File: src/rtl/shop_pkg.sv
// Shared definitions for the checkout ledger: default widths, FSM state codes, saturation helper.
package shop_pkg;

  localparam int W_WIDTH_DEF    = 4;
  localparam int P_WIDTH_DEF    = 4;
  localparam int CNT_WIDTH_DEF  = 8;
  localparam int SUM_WIDTH_DEF  = 16;
  localparam int HIST_DEPTH_DEF = 4;

  localparam logic [1:0] ST_IDLE = 2'd0;
  localparam logic [1:0] ST_MUL  = 2'd1;
  localparam logic [1:0] ST_ACC  = 2'd2;

  // Largest unsigned value of a given width; widths above 32 clamp to 32 ones.
  function automatic logic [31:0] sat_max(input int width);
    return (width >= 32) ? 32'hFFFF_FFFF : ((32'd1 << width) - 32'd1);
  endfunction

endpackage

File: src/rtl/shop_mul.sv
// Sequential shift-add multiplier: one multiplier bit per cycle, LSB first, W_WIDTH steps.
// done_o is high during the final step; prod_o holds the full product after that edge.
module shop_mul #(
  parameter int W_WIDTH = 4,
  parameter int P_WIDTH = 4
) (
  input  logic                       clk_i,
  input  logic                       reset_i,
  input  logic                       start_i,
  input  logic                       abort_i,
  input  logic [W_WIDTH-1:0]         mplier_i,
  input  logic [P_WIDTH-1:0]         mcand_i,
  output logic                       done_o,
  output logic [W_WIDTH+P_WIDTH-1:0] prod_o
);

  localparam int PW = W_WIDTH + P_WIDTH;
  localparam int CW = $clog2(W_WIDTH + 1);

  logic          run_q, run_d;
  logic [CW-1:0] cnt_q, cnt_d;
  logic [PW-1:0] mcand_q, mcand_d;
  logic [W_WIDTH-1:0] mplier_q, mplier_d;
  logic [PW-1:0] acc_q, acc_d;

  always_comb begin
    run_d    = run_q;
    cnt_d    = cnt_q;
    mcand_d  = mcand_q;
    mplier_d = mplier_q;
    acc_d    = acc_q;
    if (abort_i) begin
      run_d = 1'b0;
    end else if (start_i) begin
      run_d    = 1'b1;
      cnt_d    = CW'(W_WIDTH);
      mcand_d  = PW'(mcand_i);
      mplier_d = mplier_i;
      acc_d    = '0;
    end else if (run_q) begin
      if (mplier_q[0]) acc_d = acc_q + mcand_q;
      mcand_d  = mcand_q << 1;
      mplier_d = mplier_q >> 1;
      cnt_d    = cnt_q - CW'(1);
      if (cnt_q == CW'(1)) run_d = 1'b0;
    end
  end

  always_ff @(posedge clk_i) begin
    if (!reset_i) begin
      run_q    <= 1'b0;
      cnt_q    <= '0;
      mcand_q  <= '0;
      mplier_q <= '0;
      acc_q    <= '0;
    end else begin
      run_q    <= run_d;
      cnt_q    <= cnt_d;
      mcand_q  <= mcand_d;
      mplier_q <= mplier_d;
      acc_q    <= acc_d;
    end
  end

  assign done_o = run_q && (cnt_q == CW'(1));
  assign prod_o = acc_q;

endmodule

File: src/rtl/shop_ledger.sv
// Checkout accumulator: cal multiplies weight*per, commits W_WIDTH+1 edges later into a saturating total.
// Define SHOP_LEDGER_VOID_EN to build the LIFO history and the void (undo) path.
module shop_ledger
  import shop_pkg::*;
#(
  parameter int W_WIDTH    = W_WIDTH_DEF,
  parameter int P_WIDTH    = P_WIDTH_DEF,
  parameter int CNT_WIDTH  = CNT_WIDTH_DEF,
  parameter int SUM_WIDTH  = SUM_WIDTH_DEF,
  parameter int HIST_DEPTH = HIST_DEPTH_DEF
) (
  input  logic                       clk100mhz_i,
  input  logic                       reset_i,
  input  logic                       cal_i,
  input  logic                       clr_i,
  input  logic                       void_i,
  input  logic [W_WIDTH-1:0]         weight_i,
  input  logic [P_WIDTH-1:0]         per_i,
  output logic [W_WIDTH+P_WIDTH-1:0] price_o,
  output logic [CNT_WIDTH-1:0]       times_o,
  output logic [SUM_WIDTH-1:0]       sum_o,
  output logic                       busy_o,
  output logic                       done_o,
  output logic                       overflow_o,
  output logic                       void_err_o,
  output logic                       state_cal_o,
  output logic                       state_reset_o
);

  localparam int PW = W_WIDTH + P_WIDTH;
  localparam logic [SUM_WIDTH-1:0] SUM_MAX = SUM_WIDTH'(sat_max(SUM_WIDTH));
  localparam logic [CNT_WIDTH-1:0] CNT_MAX = CNT_WIDTH'(sat_max(CNT_WIDTH));

  logic [1:0]           state_q, state_d;
  logic [PW-1:0]        price_q, price_d;
  logic [SUM_WIDTH-1:0] sum_q, sum_d;
  logic [CNT_WIDTH-1:0] times_q, times_d;
  logic ovf_q, ovf_d, done_q, done_d, verr_q, verr_d;
  logic scal_q, scal_d, srst_q, srst_d;
  logic mul_start, mul_done;
  logic [PW-1:0]        mul_prod;
  logic [SUM_WIDTH:0]   sum_ext;

  shop_mul #(.W_WIDTH(W_WIDTH), .P_WIDTH(P_WIDTH)) u_mul (
    .clk_i    (clk100mhz_i),
    .reset_i  (reset_i),
    .start_i  (mul_start),
    .abort_i  (clr_i),
    .mplier_i (weight_i),
    .mcand_i  (per_i),
    .done_o   (mul_done),
    .prod_o   (mul_prod)
  );

  assign sum_ext = {1'b0, sum_q} + (SUM_WIDTH+1)'(mul_prod);

`ifdef SHOP_LEDGER_VOID_EN
  localparam int HC = $clog2(HIST_DEPTH + 1);
  logic [PW-1:0] hist_q [HIST_DEPTH];
  logic [HC-1:0] hcnt_q;
  logic          hist_push, hist_pop;

  // Newest entry lives at index 0; a push into a full buffer drops the oldest off the end.
  always_ff @(posedge clk100mhz_i) begin
    if (!reset_i || clr_i) begin
      hcnt_q <= '0;
      for (int i = 0; i < HIST_DEPTH; i++) hist_q[i] <= '0;
    end else if (hist_push) begin
      hist_q[0] <= mul_prod;
      for (int i = 1; i < HIST_DEPTH; i++) hist_q[i] <= hist_q[i-1];
      if (hcnt_q != HC'(HIST_DEPTH)) hcnt_q <= hcnt_q + HC'(1);
    end else if (hist_pop) begin
      for (int i = 0; i < HIST_DEPTH - 1; i++) hist_q[i] <= hist_q[i+1];
      hist_q[HIST_DEPTH-1] <= '0;
      hcnt_q <= hcnt_q - HC'(1);
    end
  end
`else
  logic unused_void;
  assign unused_void = void_i ^ HIST_DEPTH[0];
`endif

  always_comb begin
    state_d   = state_q;
    price_d   = price_q;
    sum_d     = sum_q;
    times_d   = times_q;
    ovf_d     = ovf_q;
    scal_d    = scal_q;
    srst_d    = srst_q;
    done_d    = 1'b0;
    verr_d    = 1'b0;
    mul_start = 1'b0;
`ifdef SHOP_LEDGER_VOID_EN
    hist_push = 1'b0;
    hist_pop  = 1'b0;
`endif
    if (clr_i) begin
      state_d = ST_IDLE;
      price_d = '0;
      sum_d   = '0;
      times_d = '0;
      ovf_d   = 1'b0;
      scal_d  = 1'b0;
      srst_d  = 1'b1;
    end else begin
      case (state_q)
        ST_IDLE: begin
`ifdef SHOP_LEDGER_VOID_EN
          // A saturated total no longer reflects the history, so undo is refused.
          if (void_i) begin
            if (hcnt_q == '0 || ovf_q) begin
              verr_d = 1'b1;
            end else begin
              hist_pop = 1'b1;
              sum_d    = sum_q - SUM_WIDTH'(hist_q[0]);
              times_d  = times_q - CNT_WIDTH'(1);
              price_d  = '0;
              done_d   = 1'b1;
            end
          end else
`endif
          if (cal_i) begin
            mul_start = 1'b1;
            state_d   = ST_MUL;
          end
        end
        ST_MUL: if (mul_done) state_d = ST_ACC;
        ST_ACC: begin
          price_d = mul_prod;
          if (sum_ext > {1'b0, SUM_MAX}) begin
            sum_d = SUM_MAX;
            ovf_d = 1'b1;
          end else begin
            sum_d = sum_ext[SUM_WIDTH-1:0];
          end
          if (times_q == CNT_MAX) ovf_d = 1'b1;
          else times_d = times_q + CNT_WIDTH'(1);
`ifdef SHOP_LEDGER_VOID_EN
          hist_push = 1'b1;
`endif
          done_d  = 1'b1;
          scal_d  = 1'b1;
          srst_d  = 1'b0;
          state_d = ST_IDLE;
        end
        default: state_d = ST_IDLE;
      endcase
    end
  end

  always_ff @(posedge clk100mhz_i) begin
    if (!reset_i) begin
      state_q <= ST_IDLE;
      price_q <= '0;
      sum_q   <= '0;
      times_q <= '0;
      ovf_q   <= 1'b0;
      done_q  <= 1'b0;
      verr_q  <= 1'b0;
      scal_q  <= 1'b0;
      srst_q  <= 1'b1;
    end else begin
      state_q <= state_d;
      price_q <= price_d;
      sum_q   <= sum_d;
      times_q <= times_d;
      ovf_q   <= ovf_d;
      done_q  <= done_d;
      verr_q  <= verr_d;
      scal_q  <= scal_d;
      srst_q  <= srst_d;
    end
  end

  assign price_o       = price_q;
  assign times_o       = times_q;
  assign sum_o         = sum_q;
  assign busy_o        = (state_q != ST_IDLE);
  assign done_o        = done_q;
  assign overflow_o    = ovf_q;
  assign void_err_o    = verr_q;
  assign state_cal_o   = scal_q;
  assign state_reset_o = srst_q;

endmodule

File: config.mk
export PLATFORM = ihp-sg13g2
export DESIGN_NAME = shop_ledger
export DESIGN_NICKNAME = d
export VERILOG_FILES = /design/src/rtl/shop_pkg.sv /design/src/rtl/shop_mul.sv /design/src/rtl/shop_ledger.sv
export SDC_FILE = /design/constraint.sdc
export NUM_CORES = 1
export LEC_CHECK = 0
export ABC_AREA = 1
export ABC_CLOCK_PERIOD_IN_PS = 1440
export BUFFER_PORTS_ARGS = -buffer_cell sg13g2_buf_2
export CORE_MARGIN = 24
export CORE_UTILIZATION = 58
export CTS_BUF_LIST = sg13g2_buf_4 sg13g2_buf_8
export CTS_CLUSTER_DIAMETER = 80
export DETAILED_ROUTE_END_ITERATION = 10
export PLACE_DENSITY_LB_ADDON = 0.12
export SLEW_MARGIN = 0
export SYNTH_ARGS = -nofsm -noshare
export SYNTH_HDL_FRONTEND = slang
export SYNTH_SLANG_ARGS = --single-unit
File: constraint.sdc
create_clock -name clk100mhz_i -period 1.44 [get_ports clk100mhz_i]
set_input_delay 0 -clock clk100mhz_i [delete_from_list [all_inputs] [get_ports clk100mhz_i]]
set_output_delay 0 -clock clk100mhz_i [all_outputs]
set_load 0.02 [all_outputs]
After elaboration in Yosys (flattened, before gate mapping). Index checks and enable logic that the tools add are counted.

Register bits: 62. Latch bits: 0. RAM bits: 0. Bits in read-only memories: 0. Input bits: 13. Output and inout port bits: 38. Logic and storage cells: 61. Memories kept: 0.

$add $sub $neg: 4. Multiply operators: 0. Divide/modulo/power cells: 0. Magnitude comparators: 1. Equality and inequality tests: 6. Shift-type cells: 0. Mux-type cells: 22. Bitwise logic cells: 3. Reduce and logical (&&, ||, !) cells: 12.

Operator list (number): 8-bit 2-to-1 mux (5); 16-bit by 8-bit adder with 17-bit output (1); 17-bit by 16-bit greater-than comparator with 1-bit output, second input constant (1); 16-bit 2-to-1 mux (1); 1-bit 2-to-1 mux (9); 8-bit by 1-bit adder with 8-bit output, second input constant (1); 8-bit adder (1); 8-bit == test, second input constant (1); 4-bit 2-to-1 mux (2); 2-bit AND reduction (4); 2-bit nonzero test (4); 3-bit 2-to-1 mux (2); 2-bit 2-to-1 mux (2); 2-bit inequality test, second input constant (2); 2-bit one-hot mux with 2 select lines (1); 3-bit by 1-bit == test with 1-bit output, second input constant (1); 1-bit NOT (3); 3-bit AND reduction (1); 3-bit by 1-bit subtractor with 3-bit output, second input constant (1); 2-bit by 1-bit == test with 1-bit output, second input constant (1); 2-bit == test, second input constant (1); 2-bit logical NOT (1); 2-bit OR reduction (1); 1-bit logical AND (1).

Logic depth before layout (Yosys ltp). Gate-level depths: netlist of run 1.

Depth after elaboration: 5. Mapped depth: 16. Mapped depth without buffers: 16.

Modules after synthesis. Synthesis of run 1 repeated with hierarchy kept, for this count alone.

Cells, all modules: 393. Area total of the unflattened synthesis: 5878.3 um2.

By module, submodules not included: shop_ledger (times used 1, cells an instance 243, area an instance 3594.3 um2, sequential area each 1861.6 um2); shop_mul (times used 1, cells an instance 150, area an instance 2284.0 um2, sequential area each 1175.7 um2).

Worst setup path before layout of run 1. No wires, ideal clock.

Path type: register -> register. From: reg sum_q[0], in the netlist sum_o[0]. To: reg sum_q[14], in the netlist sum_o[14]. Library setup time: 0.121 ns. Arrival: 1.222 ns. Data required time: 1.319 ns. Setup slack: 0.096 ns. Stages on the path, launching flop included: 14. Buffers on the path: 0. Clock period less this slack: 1.344 ns. Cells stage by stage: dfrbpq_1 nand2_2 o21ai_1 nand2_1 nand2_2 nand2_2 nand2_2 nand3_1 nand2_2 nand2_2 a21oi_2 nand3_1 nor3_1 nor2_1.

Word-level cells in the longest chain between the ends: 3.

Ends and longest elaborated chain: from (decl) (RTL line shop_ledger.sv:36) `logic [SUM_WIDTH-1:0] sum_q, sum_d;`; from (signal assigned) (RTL line shop_ledger.sv:166) `sum_q <= sum_d;`; 16-bit by 8-bit adder with 17-bit output * (RTL line shop_ledger.sv:55) `assign sum_ext = {1'b0, sum_q} + (SUM_WIDTH+1)'(mul_prod);`; 17-bit by 16-bit greater-than comparator with 1-bit output (RTL line shop_ledger.sv:131) `if (sum_ext > {1'b0, SUM_MAX}) begin`; 16-bit 2-to-1 mux * (RTL line shop_ledger.sv:131).

Mark *: on every way between the ends. The rest lies on a longest branch, timed or not. A chain may end at the register's enable or synchronous reset.

Worst setup path in the final report of run 1.
From: reg times_q[0], in the netlist times_o[0]. To: reg times_q[6], in the netlist times_o[6].

Word-level cells in the longest chain between the ends: 3. Elaborated cells between the ends (all ways): 4. Those cells by class: add/sub (1); eq/ne (1); bitwise (1); reduce/logical (1).

Ends and longest elaborated chain: from (decl) (RTL line shop_ledger.sv:37) `logic [CNT_WIDTH-1:0] times_q, times_d;`; from (signal assigned) (RTL line shop_ledger.sv:167) `times_q <= times_d;`; parallel branches: the longest is 3 deep, another holds 8-bit by 1-bit adder with 8-bit output.

Several ways; the timed one is not identified.

==> results.cfg, run 1 <==
[drt]
wl_per_cell_um = 20.3
viasPerCell = 5.36
wirelength_um = 11600
ant_nets = 0
dr.pass1.iters = 4
drt_iter0_drc = 250
vias = 3061
drc_errors = 0

[synthesis]
syn_inst = 388
synth_compound_area_frac = 0.142
ys_seq_elements = 62
syn_avg_cell_area_um2 = 15.0
yosysMostFrequentCell = nand2_1
synth-simple-area-share = 0.234
synth_top_cell_area_share = 0.521
synth_comb_area_leader = simple AND/OR/NAND/NOR gates
yosysSeqAreaShare = 0.521
synthXorXnorAreaFrac = 0.0498
synthMuxAreaShare = 0
synth_flop_cell = dfrbpq_1
synth_top_cells_by_count = nand2_1 (67), dfrbpq_1 (62), nor2_1 (43)
synthTopCellsByArea = dfrbpq_1 (52%), nand2_1 (8.3%), a21oi_1 (5.9%)
synth_area_um2 = 5840
ys_warn_count = 1
netlist.top_cell.by_area = dfrbpq_1
yosysUniqueCellTypes = 26

[sta]
hold_viol_final = 0
tightest_slew_ns = 0.289
setup-tns-final_ns = -0.0340
worst_clock_skew_ns = 0.00425
finalWorstSetupSlack_ns = -0.0340
drv_slew = 0
setup_violations = 1
finalCriticalPeriod_ns = 1.47
fin_crit_sh = 1.02
maxSlewHeadroom = 0.885
drv_fanout = 1
max_freq_ghz = 0.678
grt_setup_unrepaired = true

[worst_setup_path]
max_stage_delay_ns = 0.20
crit_path_cell_trace = nand2_2, nor2b_1, inv_1, nor2b_1, nand3_1, buf_1, buf_1, buf_1, buf_1, buf_1, buf_1, buf_1, buf_1, a21o_1, a21oi_2
cp_common_cell = buf_1
start_kind = register
arrival_ns = 1.69
cp.required_ns = 1.65
crit_fanout = 3
path_class = register to register
path_delay_family = buffers and inverters
worstSetupEndpointType = register
crit_buf_inv = 9
crit_slowest_cell = dfrbpq_2

[global_routing]
grt_start_max_net_pins = 17
grt_pass1_vias = 2894
grt_pass1_wl_um = 17000
antenna_found_initial = 0
grtUsageTotal = 0.0685
gr-total-overflow = 0

[die]
start_util = 0.618
dieArea_um2 = 22000
core_um2 = 9430
die_h_um = 148
ios = 51
well_tap_count = 0
die_x_um = 148
rows = 25

[layout]
multiInputGateArea_um2 = 2580
diodes = 0
drive_above_1_share = 0.205
seqCellArea_um2 = 3060
utilization = 0.821
nFillCells = 375
final_area_um2 = 7740
area_growth_pct = 32.7
final_nets = 584

[clocking]
cts_tree = done
clock-root-buffer = buf_4
cts_buffers = 17
h-tree-depth = 4
cts.sinks = 62
cts_buffer_depth = 2
clk_pin_slew_ns = 0.03
clk_latency_ns = 0.33

[placed_design]
place_area_um2 = 6830
portBuffers = 48
gp_congestion = 0.499
place_hpwl_um = 7790

[power_and_ir_drop]
p_per_area_nw_per_um2 = 491
p_leak_nw = 157
vdd_drop_max_v = 0.00400

[hold_path]
hold_class = input pin to register

[run_status]
violations = max-fanout violations, negative setup slack
status = finished, violations left

[job]
drv_cap = 0
cell type report:
class,instances,share of cell area
Clock inverter,2,0.00141
Multi-Input combinational cell,274,0.333
Clock buffer,17,0.0506
Inverter,40,0.0281
Timing Repair Buffer,113,0.133
Sequential cell,62,0.395
Tie cell,63,0.0590
repair_timing:
| action | CTS | global route |
|---|---|---|
| setup buffers | 0 | 29 |
| endpoints found under the setup margin | 0 | 25 |
| endpoints found under the hold margin | 14 | 0 |
| gates resized for setup | 0 | 35 |
| hold buffers | 11 | 0 |
layer usage:
layer / part of all wire / vias up / GRT usage / routed length [µm]
Metal1: - / 1613 / - / -
Metal2: 0.57 / 1356 / 0.176 / 6560
Metal3: 0.40 / 92 / 0.106 / 4620
Metal4: 0.037 / 0 / 0 / 427
Metal5: 0 / - / 0 / 0
sequential cells by signal, summed over array words and instances, names as in the netlist:
register	count
sum_o	16
price_o	8
times_o	8
u_mul.mcand_q	8
u_mul.prod_o	8
u_mul.mplier_q	4
u_mul.cnt_q	3
state_q	2
done_o	1
overflow_o	1
state_cal_o	1
state_reset_o	1
u_mul.run_q	1
logic make-up (layout without fill, tap and decap cells):
logic type / after synthesis / after routing
flops: 62 / 62
simple gates: 169 / 169
compound gates: 85 / 85
other cells: 2 / 63
xor+xnor: 20 / 20
buf+inv: 50 / 172
metrics by stage:
stage	power, mW	instances	worst slack, ns	hold WS, ns
6_report	3.80	571	-0.0340	0.234
5_1_grt	3.93	571	-0.169	0.227
4_1_cts	3.82	542	0.00483	0.198
3_5_place_dp	2.47	512	0.0242	0.170
3_3_place_gp	2.47	512	0.0633	0.171
2_1_floorplan	2.44	449	0.0965	0.0871
worst min-delay path, cell delays in order:
cell and delay [ns]:
dlygate4sd3_1 0.36, buf_2 0.08, o21ai_1 0.04, a21oi_1 0.04
worst paths after layout:
kind | startpoint | end | depth (start not counted) | slack (ns)
worst min register to register | times_o[7] | times_o[7] | 2 | 0.31
worst min-delay path | reset_i | u_mul.cnt_q[0] | 4 | 0.23
worst max register to register | times_o[0] | times_o[6] | 15 | -0.03
worst max-delay path | times_o[0] | times_o[6] | 15 | -0.03
where the power goes:
part | internal (mW) | total, mW | switching [mW]
clock network | 0.839 | 1.32 | 0.485
logic | 0.0468 | 0.121 | 0.0740
registers | 2.35 | 2.36 | 0.00922
layout by cell type, fill, tap and decap left out, types with 4 or more instances in the layout:
| cell type | synthesis | final |
|---|---|---|
| o21ai_1 | 30 | 30 |
| dfrbpq_1 | 62 | 51 |
| xor2_1 | 12 | 12 |
| buf_8 | 0 | 17 |
| nor2_1 | 43 | 37 |
| buf_2 | 0 | 52 |
| a22oi_1 | 7 | 7 |
| a21o_1 | 4 | 4 |
| nor3_1 | 9 | 8 |
| buf_1 | 9 | 49 |
| nor2b_1 | 9 | 9 |
| a21oi_1 | 38 | 31 |
| tiehi | 1 | 62 |
| a221oi_1 | 4 | 4 |
| nor2_2 | 3 | 9 |
| dlygate4sd3_1 | 0 | 11 |
| xnor2_1 | 8 | 8 |
| nand3_1 | 12 | 12 |
| dfrbpq_2 | 0 | 11 |
| nand2_2 | 10 | 17 |
| nand2b_1 | 7 | 7 |
| and2_1 | 6 | 6 |
| inv_1 | 40 | 42 |
| a21oi_2 | 2 | 9 |
| nand2_1 | 67 | 60 |
(Power assumes the default switching activity.)
==> inputs of run 2 (changes only) <==
- CORE_MARGIN: 24 -> 17
==> run 2 against run 1 <==
Die area fell by 18%. Via count fell by 4.9%. Sequential share of layout area up 0.26 points. Sequential cell count stayed put. Design area down 1.0%. Highest routed layer unchanged. Non-clock buffer count fell by 8. Utilization shrank 4.0 points. The flow finishes with violations (max-fanout violations). Cell count fell by 1.4%. Hold slack worse by 0.012 ns. Largest cell class unchanged. Critical endpoint is now sum_o[14]. Critical path depth fell by 3. Critical path type unchanged. Largest power group unchanged.
==> results.cfg, run 2 (synthesized netlist as in run 1, its figures left out) <==
[sta]
setup_violations = 0
maxSlewHeadroom = 0.879
finalCriticalPeriod_ns = 1.43
finalWorstSetupSlack_ns = 0.0126
hold_viol_final = 0
worst_clock_skew_ns = 0.00456
hold_slack_ns = 0.222
fin_crit_sh = 0.991
setup-tns-final_ns = 0
drv_fanout = 1
drv_slew = 0
max_freq_ghz = 0.701
grt_setup_unrepaired = true
tightest_slew_ns = 0.303

[global_routing]
antenna_found_initial = 0
grtUsageTotal = 0.0795
grt_pass1_wl_um = 16200
grt_pass1_vias = 2825
grt_start_max_net_pins = 17
gr-total-overflow = 0

[drt]
drc_errors = 0
wl_metal4_um = 444
wirelength_um = 10400
vias = 2911
wl_metal2_um = 6020
dr.pass1.iters = 4
ant_nets = 0
viasPerCell = 5.17
drt_iter0_drc = 225
wl_per_cell_um = 18.5
route.metal3.wl_um = 3950

[worst_setup_path]
arrival_ns = 1.64
worstSetupEndpointType = register
start_kind = register
crit_fanout = 5
r2r_slack_ns = 0.01
path_class = register to register
cp.required_ns = 1.65

[power_and_ir_drop]
sequentialPowerShare = 0.625
vdd_drop_max_v = 0.00597
switchingPower_mw = 0.541
clkPwrFrac = 0.344
p_total_mw = 3.77
p_int_mw = 3.23
swShare = 0.143
pwr-share-comb = 0.031
p_leak_nw = 183
p_per_area_nw_per_um2 = 492

[layout]
utilization = 0.781
stdcell_count = 563
final_nets = 576
diodes = 0
area_growth_pct = 31.4
largest_reg_flops = 16
final_cell_mix = tiehi (62), nand2_1 (57), dfrbpq_1 (57)
final_area_um2 = 7670
drive_above_1_share = 0.194
final_common_cell = tiehi

[placed_design]
place_area_um2 = 6830
dpl_worst_slack_ns = 0.0266
gp_congestion = 0.471
dp.cells = 513
portBuffers = 48
place_hpwl_um = 7360

[clocking]
clk_pin_slew_ns = 0.03
h-tree-depth = 4
cts_buffers = 17
cts_buffer_depth = 2
cts.sinks = 62
clk_latency_ns = 0.33
cts_tree = done
clock-root-buffer = buf_4

[die]
ios = 51
rows = 26
die_h_um = 134
core_um2 = 9810
well_tap_count = 0
dieArea_um2 = 18000
die_x_um = 134
start_util = 0.595

[run_status]
violations = max-fanout violations
status = finished, violations left

[hold_path]
hold_class = input pin to register

[job]
drv_cap = 0
==> run 2: cell count changes in the layout (fill, tap and decap cells not counted), sizes merged <==
cell  previous run  this run
buf            119       111
==> run 2: power by group through the flow <==
stage / clock network (mW) / logic (mW) / registers [mW]
CTS: 1.33 / 0.114 / 2.36
finish: 1.30 / 0.119 / 2.36
floorplan: 0 / 0.0667 / 2.38
global route: 1.40 / 0.134 / 2.36
detailed placement: 0 / 0.0955 / 2.38
global placement: 0 / 0.0937 / 2.38
==> run 2: area by class of cell <==
| type | instances | area (µm²) |
|---|---|---|
| Sequential cell | 62 | 3050 |
| Multi-Input combinational cell | 274 | 2570 |
| Fill cell | 416 | 2150 |
| Timing Repair Buffer | 105 | 971 |
| Tie cell | 63 | 457 |
| Clock buffer | 17 | 392 |
| Inverter | 40 | 218 |
| Clock inverter | 2 | 10.9 |
==> run 2: what timing repair did <==
| action | in CTS | in global routing |
|---|---|---|
| pin swaps | 1 | 9 |
| setup buffers | 0 | 20 |
| hold buffers | 11 | 0 |
| setup endpoints to repair | 1 | 25 |
| endpoints found under the hold margin | 18 | 0 |
| gates resized for setup | 1 | 27 |
==> run 2: worst paths after layout <==
check	end	depth (start not counted)	start
worst min-delay path	u_mul.cnt_q[0]	4	reset_i
worst max-delay path	sum_o[14]	12	u_mul.prod_o[2]
worst max register to register	sum_o[14]	12	u_mul.prod_o[2]
worst min register to register	times_o[7]	2	times_o[7]
==> run 2: worst max-delay path: stages, from the launching register on <==
cell and delay (ns):
dfrbpq_1 0.23, xor2_1 0.15, nand2_1 0.08, nand2_2 0.05
nand2_2 0.06, nand2_2 0.04, nand3_1 0.08, nand2_2 0.05
nand2_2 0.07, a21oi_2 0.14, nand3_1 0.16, nor3_1 0.13
nor2_1 0.07
==> run 2: routing by layer <==
layer,up-vias,GRT usage,share of wire
Metal5,-,0,0
Metal3,78,0.116,0.38
Metal4,0,0,0.043
Metal2,1231,0.214,0.58
Metal1,1602,-,-
